[config.mk]
export PLATFORM = asap7
export DESIGN_NAME = mag_sq_accumulator
export DESIGN_NICKNAME = d
export VERILOG_FILES = /design/src/rtl/mag_sq_accumulator.sv
export SDC_FILE = /design/constraint.sdc
export NUM_CORES = 1
export LEC_CHECK = 0
export BUFFER_PORTS_ARGS = -buffer_cell BUFx2_ASAP7_75t_R
export CAP_MARGIN = 5
export CORE_MARGIN = 2
export CORE_UTILIZATION = 25
export CORNER = WC
export CTS_CLUSTER_DIAMETER = 20
export DETAILED_ROUTE_END_ITERATION = 8
export PLACE_DENSITY = 0.45
export SKIP_CTS_REPAIR_TIMING = 1
export SLEW_MARGIN = 30
export SYNTH_ARGS = -nofsm -noshare
export SYNTH_HDL_FRONTEND = slang
export SYNTH_SLANG_ARGS = --single-unit
[constraint.sdc]
# times in ps, capacitances in fF
create_clock -name clk -period 1984 [get_ports clk]
set_input_delay 396.8 -clock clk [delete_from_list [all_inputs] [get_ports clk]]
set_output_delay 396.8 -clock clk [all_outputs]
set_load 2 [all_outputs]
[src/rtl/mag_sq_accumulator.sv]
// rtl/mag_sq_accumulator.sv - per-sample |z|^2 pipeline with framed accumulation
module mag_sq_accumulator #(
  parameter int DATA_W    = 8,
  parameter int FRAME_LEN = 256
) (
  input  logic                clk,
  input  logic                rst_n,
  input  logic                clear,
  input  logic                in_valid,
  input  logic [DATA_W-1:0]   in_real,
  input  logic [DATA_W-1:0]   in_imag,
  input  logic                in_last,
  output logic [2*DATA_W:0]   mag_out,
  output logic                mag_valid,
  output logic [2*DATA_W+8:0] sum_out,
  output logic                sum_valid,
  output logic                busy
);

  localparam int SQ_W  = 2 * DATA_W;
  localparam int MAG_W = 2 * DATA_W + 1;
  localparam int SUM_W = 2 * DATA_W + 9;
  localparam int CNT_W = $clog2(FRAME_LEN);
  localparam logic [CNT_W-1:0] LAST_CNT = CNT_W'(FRAME_LEN - 1);

  typedef enum logic {IDLE = 1'b0, ACCUM = 1'b1} state_e;

  state_e             state_q, state_d;
  logic [CNT_W-1:0]   cnt_q, cnt_d;

  logic               s1_valid_q, s1_first_q, s1_last_q;
  logic [DATA_W-1:0]  s1_re_q, s1_im_q;
  logic               s2_valid_q, s2_first_q, s2_last_q;
  logic [SQ_W-1:0]    sq_re_q, sq_im_q;
  logic [MAG_W-1:0]   mag_q;
  logic               mag_valid_q;
  logic [SUM_W-1:0]   acc_q, sum_q;
  logic               sum_valid_q;

  logic               accept;
  logic               frame_end;
  logic [MAG_W-1:0]   mag_d;
  logic [SUM_W-1:0]   frame_total;

  assign accept      = in_valid & ~clear;
  assign frame_end   = (cnt_q == LAST_CNT) | in_last;
  assign mag_d       = {1'b0, sq_re_q} + {1'b0, sq_im_q};
  // The first sample of a frame seeds the total, so back-to-back frames need no idle cycle.
  assign frame_total = s2_first_q ? SUM_W'(mag_d) : acc_q + SUM_W'(mag_d);

  always_comb begin
    state_d = state_q;
    cnt_d   = cnt_q;
    if (clear) begin
      state_d = IDLE;
      cnt_d   = '0;
    end else if (accept) begin
      state_d = frame_end ? IDLE : ACCUM;
      cnt_d   = frame_end ? '0 : cnt_q + 1'b1;
    end
  end

  always_ff @(posedge clk or negedge rst_n) begin
    if (!rst_n) begin
      state_q <= IDLE;
      cnt_q   <= '0;
    end else begin
      state_q <= state_d;
      cnt_q   <= cnt_d;
    end
  end

  always_ff @(posedge clk or negedge rst_n) begin
    if (!rst_n) begin
      s1_valid_q  <= 1'b0;
      s1_first_q  <= 1'b0;
      s1_last_q   <= 1'b0;
      s1_re_q     <= '0;
      s1_im_q     <= '0;
      s2_valid_q  <= 1'b0;
      s2_first_q  <= 1'b0;
      s2_last_q   <= 1'b0;
      sq_re_q     <= '0;
      sq_im_q     <= '0;
      mag_q       <= '0;
      mag_valid_q <= 1'b0;
      acc_q       <= '0;
      sum_q       <= '0;
      sum_valid_q <= 1'b0;
    end else if (clear) begin
      s1_valid_q  <= 1'b0;
      s2_valid_q  <= 1'b0;
      mag_valid_q <= 1'b0;
      sum_valid_q <= 1'b0;
      acc_q       <= '0;
    end else begin
      s1_valid_q <= accept;
      if (accept) begin
        s1_re_q    <= in_real;
        s1_im_q    <= in_imag;
        s1_first_q <= (cnt_q == '0);
        s1_last_q  <= frame_end;
      end
      s2_valid_q <= s1_valid_q;
      if (s1_valid_q) begin
        sq_re_q    <= SQ_W'(s1_re_q) * SQ_W'(s1_re_q);
        sq_im_q    <= SQ_W'(s1_im_q) * SQ_W'(s1_im_q);
        s2_first_q <= s1_first_q;
        s2_last_q  <= s1_last_q;
      end
      mag_valid_q <= s2_valid_q;
      sum_valid_q <= s2_valid_q & s2_last_q;
      if (s2_valid_q) begin
        mag_q <= mag_d;
        acc_q <= frame_total;
        if (s2_last_q) sum_q <= frame_total;
      end
    end
  end

  assign mag_out   = mag_q;
  assign mag_valid = mag_valid_q;
  assign sum_out   = sum_q;
  assign sum_valid = sum_valid_q;
  assign busy      = (state_q == ACCUM);

endmodule

==> summary.md, run 1 <==
* 0 — GRT overflow
* 1,261 — instance count of the mapped netlist
* 344 — first-iteration detailed-routing DRC count
* 49.28 µm² — storage element area
* 0 — remaining design rule violation count
* DFFASRHQNx1 (30%), XNOR2x2 (7.8%), OA21x2 (4.8%) — dominant cells by area after synthesis
* 6.887% — adder-cell area share of the yosys netlist
* reg2reg — worst min-delay path class
* 30.31% — Seq/Total Area, Yosys
* 29.50 µm — overall die height
* register — kind of end point of the critical path
* sq_im_q[14] — Worst Setup EP
* 17 — clock buffers created by TritonCTS
* 20 — critical path depth in cells
* 846.8 ps — Setup Slack @ Placement
* 846.5 ps — crit path setup slack, layout
* 969.6 µV — maximum vdd drop
* 10.66% — post-synthesis share of cell area spent on xor and xnor gates
* 20.18% — post-synthesis compound-gate area fraction
* 66 — Top Ports
* 2 — largest buffer count on any clock path
* 162.6 µm² — Post-Synthesis Cell Area
* s1_im_q[1] — startpoint of the most critical register-to-register path
* 100.0% — async set-or-reset flop fraction in the synthesized netlist
* 1215 ps — data arrival time of the worst path
* 0 — Antenna Diode Count
* 1.765 mm — DR WL M3
* 0 — Final Hold Vio Count
* no — unrepaired setup endpoints after global routing
* 23.62% — simple logic cell fraction of the synthesized area
* 13.25% — Area growth, synth to finish
* 174.8 µm² — Cell Area, Placed
* FAx1 — Most Frequent Cell on Critical Path
* 170 ps — biggest cell delay along the critical path
* 25.46% — initial core utilization
* 14.02 ps — Post-Route Skew
* 32.77% — share of post-route cells with drive strength above 1
* 0.4283 mW — post-layout total power
* BUFx8 — clock root buffer master
* 99.74 µm² — area of the multi-input gates
* 10,320 — via count of the first global-routing pass
* 209.2 ps — Tightest Pin Transition
* 5.194% — combined global-route utilization of all metal layers
* 4 — H-tree depth reported by CTS
* 130 — flops & latches, synth
* 75 — largest net degree at the start of global routing
* 2326 mW/mm² — PD cells
* 16 — maximum net fanout on the critical path
* reg2reg — WS Path Type
* 847 ps — R2R Setup Slk
* 0 ps — sum of negative setup slack
* 20 — cell count of the worst reg-to-reg path
* adder cells — top cell family by delay on the critical path
* 3.708 mm — aggregate routed wire length
* DFFASRHQNx1 — largest area contributor in the synthesized netlist
* sq_im_q[14] — Reg-to-Reg End
* 0.1289 µm² — average cell area after synthesis
* 2062 ps — required time of the critical path
* DFFASRHQNx1 — dominant synthesized flop cell
* 28.83% — final cell utilization of the core
* NOR2x1 > XNOR2x2 > XNOR2x2 > FAx1 > XNOR2x2 > OR3x1 > OA21x2 > OR3x1 > OAI21x1 > FAx1 > INVx1 > FAx1 > INVx1 > FAx1 > MAJx2 > MAJx2 > OR3x1 > OA21x2 > XOR2x2 > AO21x1 — cells along the critical path
* 879.1 MHz — FMAX
* 5.734 mm — global-route wire length before repair
* 6.923 — ratio of routed vias to standard cells
* 184.1 µm² — Final Cell Area
* 29.50 µm — Die Span X
* s1_im_q[1] — launch point of the worst path
* 65 — input/output buffers
* 4 — first drt pass iteration count
* register — type of origin of the critical path
* 1923 nW — reported leakage power
* 2.236 µm — average wire per cell in the routed design
* 1137 ps — minimum period implied by the final worst setup slack
* 130 — CTS Sinks
* 1 — count of yosys warnings during synthesis
* 3,058 — filler cell count
* 30.31% — area share of the leading cell type in the synthesized netlist
* INVx1 — leading cell type in the layout, fill and taps excluded
* completed — status
* DFFASRHQNx1 — Critical-path top delay cell
* built — clock tree from TritonCTS
* 122 ps — clock latency of the later-clocked register in the worst-skew pair
* 2 — number of buffer and inverter instances along the worst setup path
* 0 — reported max-cap violation count
* 0 — number of nets with antenna violations after detailed routing
* 93 — row count
* 1,466 — number of nets at the end of the flow
* 42 — synth unique cells
* INVx1 (154), DFFASRHQNx1 (130), TIEHIx1 (130) — most frequent cells in the layout
* 0.5531 — final estimated routing congestion in global placement
* 0 — setup violation total in the final timing report
* 11,478 — number of vias in the routed layout
* 2.765 mm — HPWL after detailed placement
* 236 µm — M4 wirelength from detailed routing
* simple AND/OR/NAND/NOR gates — dominant combinational cell family by area after synthesis
* 870.3 µm² — floorplan die area
* 0 — Slew Limit Fails
* 34.64% — max_slew headroom
* 638.6 µm² — Std-Cell Core Area
* 1 — Hold Path Stages
* 19 ps — register clock-pin slew on the reported worst setup and hold paths
* 57.33% — fin crit share
* 1.649 mm — Routed M2 length
## power by group
part           switching, mW  internal (mW)  leakage (nW)
clock                 0.0286         0.0582           154
combinational          0.127          0.121          1480
sequential            0.0190         0.0722           293
total                  0.175          0.252          1920
## metrics by stage
stage | hold WS, ps | std cells
2_1_floorplan | 79.10 | 1390
3_3_place_gp | 84.40 | 1610
3_5_place_dp | 84.89 | 1614
4_1_cts | 84.90 | 1646
5_1_grt | 87.10 | 1658
6_report | 83.57 | 1658
## routing by layer
layer | GRT usage (%) | up-vias | part of all wire [%]
M7 | 0 | - | 0
M6 | 0 | 0 | 0
M5 | 1.079 | 0 | 1.5
M4 | 1.610 | 51 | 6.4
M3 | 9.935 | 429 | 48
M2 | 12.72 | 6624 | 44
M1 | - | 4374 | -
## how the worst min path moves through the flow
stage / start / end
after floorplan: s2_last_q / s2_last_q
after global placement: s1_last_q / s1_last_q
after detailed placement: s1_last_q / s1_last_q
after CTS: s1_last_q / s1_last_q
after global routing: s1_last_q / s1_last_q
final: mag_out[14] / mag_out[14]
## cells by family after synthesis
group                      count (synthesis)
AOI/OAI and AO/OA                        290
xor gates and xnor gates                 108
adders and majority gates                 67
DFF                                      130
buffers and inverters                    246
and+or+nand+nor                          419
other                                      1
## final cells by class
| type | count | area share, % |
|---|---|---|
| multi-input combinational | 884 | 54.17 |
| clock buffer | 27 | 3.746 |
| timing repair buffer | 91 | 4.522 |
| inverter | 158 | 3.785 |
| sequential | 130 | 26.77 |
| tie | 130 | 3.088 |
| tap | 233 | 3.690 |
| clock inverter | 5 | 0.2296 |
## Yosys cell counts, drive strengths merged, types with 2 or more instances
cell / instances
OR5: 2
OR3: 57
AOI21: 32
NAND2: 69
MAJ: 34
AO32: 12
OA22: 6
OR4: 28
OA211: 16
NOR2: 72
AO21: 82
AND3: 52
OA33: 3
DFFASRHQN: 130
OA21: 76
AOI22: 6
AO211: 3
XOR2: 28
XNOR2: 80
OAI21: 21
AND2: 53
AOI211: 7
AND5: 13
OR2: 35
BUF: 88
NAND3: 2
AOI221: 5
OA31: 3
NOR3: 3
OAI22: 3
FA: 33
AO22: 3
INV: 158
AND4: 33
AO221: 11
## sequential cells by signal, indices dropped and copies added (netlist names)
register	flops
s2_valid_q	1
cnt_q	8
busy	1
sq_re_q	15
s1_re_q	8
s2_last_q	1
mag_out	17
mag_valid	1
s1_first_q	1
s2_first_q	1
s1_valid_q	1
sq_im_q	15
s1_im_q	8
s1_last_q	1
sum_valid	1
acc_q	25
sum_out	25
Power figures use the tool's default switching activity.
==> run 2: changes to the inputs <==
==> constraint.sdc (replaced) <==
# times in ps, capacitances in fF
create_clock -name clk -period 1090 [get_ports clk]
set_input_delay 218 -clock clk [delete_from_list [all_inputs] [get_ports clk]]
set_output_delay 218 -clock clk [all_outputs]
set_load 2 [all_outputs]
==> run 2 against run 1 <==
  * Critical endpoint is now sq_re_q[13]
  * Final area is essentially flat
  * Sequential power increased by 77%
  * Largest power group unchanged
  * Core utilization about the same
==> summary.md, run 2 (synthesis results as in run 1) <==
* reg2reg — WS Path Type
* INVx1 — leading cell type in the layout, fill and taps excluded
* 21 — maximum net fanout on the critical path
* register — type of origin of the critical path
* 29.50 µm — overall die height
* 10,426 — via count of the first global-routing pass
* 0 — reported max-cap violation count
* 18 ps — register clock-pin slew on the reported worst setup and hold paths
* 6.884 — ratio of routed vias to standard cells
* BUFx8 — clock root buffer master
* 0.3160 mW — power dissipated by switching net loads
* 0 ps — sum of negative setup slack
* 0 — number of nets with antenna violations after detailed routing
* 59.4% — share of power burned in combinational logic
* 9.912 ps — Post-Route Skew
* 2.790 mm — HPWL after detailed placement
* 1914 nW — reported leakage power
* 19.6% — Clock power frac
* 5.780 mm — global-route wire length before repair
* 28.84% — final cell utilization of the core
* 65 — input/output buffers
* 638.6 µm² — Std-Cell Core Area
* 40.97% — net switching share of the total power
* 0 — GRT overflow
* 0 — remaining design rule violation count
* completed — status
* 1120 ps — data arrival time of the worst path
* 2.251 µm — average wire per cell in the routed design
* 1040 ps — minimum period implied by the final worst setup slack
* INVx1 (154), DFFASRHQNx1 (130), TIEHIx1 (130) — most frequent cells in the layout
* 121 ps — clock latency of the later-clocked register in the worst-skew pair
* 274 — first-iteration detailed-routing DRC count
* 76 — largest net degree at the start of global routing
* register — kind of end point of the critical path
* 0.5484 — final estimated routing congestion in global placement
* 0 — Slew Limit Fails
* built — clock tree from TritonCTS
* 3.750 mm — aggregate routed wire length
* no — unrepaired setup endpoints after global routing
* 1170 ps — required time of the critical path
* 961.1 MHz — FMAX
* 21.0% — sequential power share
* 29.50 µm — Die Span X
* 192.0 ps — Tightest Pin Transition
* 4 — first drt pass iteration count
* 17 — clock buffers created by TritonCTS
* 1,477 — number of nets at the end of the flow
* 4 — H-tree depth reported by CTS
* 39.99% — max_slew headroom
* 2 — largest buffer count on any clock path
* 3,018 — filler cell count
* 0 — Final Hold Vio Count
* reg2reg — worst min-delay path class
* 4187 mW/mm² — PD cells
* 33.15% — share of post-route cells with drive strength above 1
* 5.250% — combined global-route utilization of all metal layers
* 870.3 µm² — floorplan die area
* 0 — setup violation total in the final timing report
* 66 — Top Ports
* 95.45% — fin crit share
* 1905 µV — maximum vdd drop
* 13.30% — Area growth, synth to finish
* 0 — Antenna Diode Count
* 130 — CTS Sinks
* 0.4534 mW — cell internal pwr
* 93 — row count
* 11,469 — number of vias in the routed layout
* 25.46% — initial core utilization
run 2: cell types whose count changed in the layout (fill, tap and decap cells not counted), sizes merged:
| cell | change |
|---|---|
| BUF | +10 |
| INV | -2 |
run 2: layer usage:
metal  up-vias  track usage (%)  wire, µm
M3         354            10.11      1793
M1        4392                -         -
M2        6658            12.81      1686
M4          65            1.460       210
M6           0                0         0
M5           0            1.229        60
M7           -                0         0
run 2: path summary, 6_finish.rpt:
kind	from	to	slack (ps)	cells after the start
setup / recovery	s1_re_q[3]	sq_re_q[13]	50	19
hold / removal	s1_last_q	s1_last_q	84	1
setup reg to reg	s1_re_q[3]	sq_re_q[13]	50	19
hold reg to reg	s1_last_q	s1_last_q	84	1
max in group asynchronous	rst_n	s1_re_q[3]	758	4
min in group asynchronous	rst_n	sum_valid	111	1
run 2: power by group through the flow:
stage	clock, mW	combinational, mW	sequential, mW
2_1_floorplan	0	0.407	0.153
3_3_place_gp	0	0.457	0.164
3_5_place_dp	0	0.459	0.164
4_1_cts	0.154	0.459	0.163
5_1_grt	0.159	0.484	0.165
6_report	0.151	0.458	0.162
run 2: cell type report:
| cell class | instances | area [µm²] | area share [%] |
|---|---|---|---|
| multi-input cells | 884 | 99.74 | 54.15 |
| tie cells | 130 | 5.686 | 3.087 |
| flip-flops and latches | 130 | 49.28 | 26.75 |
| repair buffers | 102 | 8.850 | 4.804 |
| clock buffers | 26 | 6.634 | 3.601 |
| inverters | 158 | 6.984 | 3.791 |
| well taps | 233 | 6.794 | 3.688 |
| clock inverters | 3 | 0.2333 | 0.1266 |
run 2: critical path: stages, from the launching register on:
cell and delay (ps):
DFFASRHQNx1 89, BUFx3 64, NOR2x1 39, INVx1 27, XNOR2x2 60, FAx1 100, FAx1 86, INVx1 33
FAx1 33, INVx1 26, FAx1 38, MAJx2 56, MAJx2 53, OA21x2 40, OA21x2 35, OA22x2 45
FAx1 37, XNOR2x2 64, XNOR2x2 42, OA21x2 29
run 2: per-stage QoR:
step / std cells / worst slack, ps / power, mW / hold WS [ps] / instance area (µm²)
finish: 1666 / 49.56 / 0.7713 / 84.17 / 184.2
global route: 1666 / 9.098 / 0.8076 / 88.57 / 184.2
CTS: 1658 / 45.10 / 0.7761 / 85.65 / 182.4
detailed placement: 1629 / 51.80 / 0.6228 / 85.62 / 175.5
global placement: 1629 / 55.90 / 0.6207 / 84.40 / 175.5
floorplan: 1390 / 27.59 / 0.5601 / 79.10 / 168.2
==> run 3: changes to the inputs <==
--- a/config.mk
+++ b/config.mk
@@ -8,11 +8,11 @@
 export BUFFER_PORTS_ARGS = -buffer_cell BUFx2_ASAP7_75t_R
 export CAP_MARGIN = 5
 export CORE_MARGIN = 2
-export CORE_UTILIZATION = 25
+export CORE_UTILIZATION = 30
 export CORNER = WC
 export CTS_CLUSTER_DIAMETER = 20
 export DETAILED_ROUTE_END_ITERATION = 8
-export PLACE_DENSITY = 0.45
+export PLACE_DENSITY = 0.5
 export SKIP_CTS_REPAIR_TIMING = 1
 export SLEW_MARGIN = 30
 export SYNTH_ARGS = -nofsm -noshare
==> run 3 against run 2 <==
  * Sequential power is essentially flat
  * Register-to-register slack got worse by 8 ps
  * Clock skew decreased by 0.70 ps
  * Critical path depth down 1
  * Final cell count fell by 3.5%
  * Power increased by 0.36%
  * Final area down 0.98%
  * Critical endpoint unchanged
  * Maximum frequency shrank 0.77%
  * Combinational power is essentially flat
  * Non-clock buffer count up 3
  * Clock power about the same
  * Setup slack got worse by 8.1 ps
==> summary.md, run 3 (synthesis results as in run 1) <==
* 4 — first drt pass iteration count
* INVx1 — leading cell type in the layout, fill and taps excluded
* 12.19% — Area growth, synth to finish
* 7.159 — ratio of routed vias to standard cells
* 18 ps — register clock-pin slew on the reported worst setup and hold paths
* 2.649 mm — HPWL after detailed placement
* 953.7 MHz — FMAX
* 87.42 ps — hold slack
* 116 ps — clock latency of the later-clocked register in the worst-skew pair
* reg2reg — worst min-delay path class
* 0 ps — sum of negative setup slack
* NOR2x1 > XNOR2x2 > XNOR2x2 > FAx1 > FAx1 > INVx1 > FAx1 > INVx1 > FAx1 > MAJx2 > MAJx2 > OA21x2 > OA21x2 > OA22x2 > FAx1 > XNOR2x2 > XNOR2x2 > OA21x2 — cells along the critical path
* 59.1% — share of power burned in combinational logic
* s1_re_q[1] — launch point of the worst path
* 2.200 µm — average wire per cell in the routed design
* 2 — number of buffer and inverter instances along the worst setup path
* 27.28 µm — Die Span X
* no — unrepaired setup endpoints after global routing
* 1,607 — final cell count without fillers
* 0.4551 mW — cell internal pwr
* 18 — cell count of the worst reg-to-reg path
* 1049 ps — minimum period implied by the final worst setup slack
* s1_re_q[1] — startpoint of the most critical register-to-register path
* 1127 ps — data arrival time of the worst path
* 10,202 — via count of the first global-routing pass
* BUFx8 — clock root buffer master
* 0.5561 — final estimated routing congestion in global placement
* 65 — input/output buffers
* adder cells — top cell family by delay on the critical path
* 0 — reported max-cap violation count
* 0 — number of nets with antenna violations after detailed routing
* 0 — remaining design rule violation count
* s1_last_q — launch point of the worst hold path
* 744.1 µm² — floorplan die area
* register — type of origin of the critical path
* 2 — largest buffer count on any clock path
* completed — status
* 37.08% — max_slew headroom
* 11,504 — number of vias in the routed layout
* 67 — largest net degree at the start of global routing
* 1,568 — placed cell count
* 124 ps — biggest cell delay along the critical path
* 66 — Top Ports
* 19.9% — Clock power frac
* 96.19% — fin crit share
* 0.3171 mW — power dissipated by switching net loads
* 4244 mW/mm² — PD cells
* 30.51% — initial core utilization
* 201.3 ps — Tightest Pin Transition
* 1 — Hold Path Stages
* 0 — Antenna Diode Count
* 40.96% — net switching share of the total power
* 3.536 mm — aggregate routed wire length
* INVx1 (155), DFFASRHQNx1 (130), TIEHIx1 (130) — most frequent cells in the layout
* 9.216 ps — Post-Route Skew
* 33.26% — share of post-route cells with drive strength above 1
* DFFASRHQNx1 — Critical-path top delay cell
* 6 — maximum net fanout on the critical path
* reg2reg — WS Path Type
* 1555 µV — maximum vdd drop
* 5.558 mm — global-route wire length before repair
* built — clock tree from TritonCTS
* 5.823% — combined global-route utilization of all metal layers
* 1905 nW — reported leakage power
* 17 — clock buffers created by TritonCTS
* 27.28 µm — overall die height
* register — kind of end point of the critical path
* 0 — Final Hold Vio Count
* 0 — setup violation total in the final timing report
* 271 — first-iteration detailed-routing DRC count
* FAx1 — Most Frequent Cell on Critical Path
* 85 — row count
* 532.9 µm² — Std-Cell Core Area
* 21.0% — sequential power share
* 0 — GRT overflow
* 1168 ps — required time of the critical path
* 4 — H-tree depth reported by CTS
* 18 — critical path depth in cells
* 130 — CTS Sinks
* 1,480 — number of nets at the end of the flow
* 0 — Slew Limit Fails
## run 3: changes by cell type in the layout (fill, tap and decap cells not counted), sizes merged
cell	before	now
BUF	128	129
INV	161	164
## run 3: power groups by stage
| stage | logic, mW | registers (mW) | clock network, mW |
|---|---|---|---|
| 2_1_floorplan | 0.407 | 0.153 | 0 |
| 3_5_place_dp | 0.457 | 0.164 | 0 |
| 4_1_cts | 0.457 | 0.163 | 0.157 |
| 5_1_grt | 0.483 | 0.165 | 0.161 |
| 6_report | 0.458 | 0.162 | 0.154 |
| 3_3_place_gp | 0.454 | 0.164 | 0 |
## run 3: path summary, 6_finish.rpt
path / to / slack (ps)
max: sq_re_q[13] / 41
min: s1_last_q / 87
max reg2reg: sq_re_q[13] / 41
min reg2reg: s1_last_q / 87
max in group asynchronous: s1_re_q[6] / 784
min in group asynchronous: sum_out[5] / 108
## run 3: per-stage QoR
stage / util (%) / cell area (µm²) / total power, mW / worst slack (ps)
CTS: 33.95 / 180.9 / 0.7766 / 8.198
global placement: 32.62 / 173.8 / 0.6187 / 29.67
global route: 34.23 / 182.4 / 0.8093 / 0.03253
floorplan: - / 168.2 / 0.5601 / 27.59
finish: 34.23 / 182.4 / 0.7741 / 41.48
detailed placement: 32.62 / 173.8 / 0.6210 / 18.03
## run 3: metal layers
metal | GRT usage [%] | routed length, µm | vias up
M7 | 0 | 0 | -
M5 | 1.049 | 40 | 0
M4 | 1.912 | 233 | 58
M3 | 10.97 | 1691 | 464
M6 | 0 | 0 | 0
M2 | 14.48 | 1570 | 6585
M1 | - | - | 4397
## run 3: area by class of cell
class                           count  area (µm²)
Clock inverter                      6      0.5103
Sequential cell                   130       49.28
Tap cell                          170       4.957
Tie cell                          130       5.686
Multi-Input combinational cell    884       99.74
Clock buffer                       24       6.546
Timing Repair Buffer              105       8.719
Inverter                          158       6.955
Fill cell                        2587       350.5
## run 3: worst register-to-register path, stage by stage, from the launching register on
cell and delay (ps):
DFFASRHQNx1 124, NOR2x1 55, XNOR2x2 70, XNOR2x2 49, FAx1 101, FAx1 85
INVx1 31, FAx1 32, INVx1 25, FAx1 38, MAJx2 55, MAJx2 52
OA21x2 40, OA21x2 35, OA22x2 45, FAx1 37, XNOR2x2 64, XNOR2x2 42
OA21x2 29
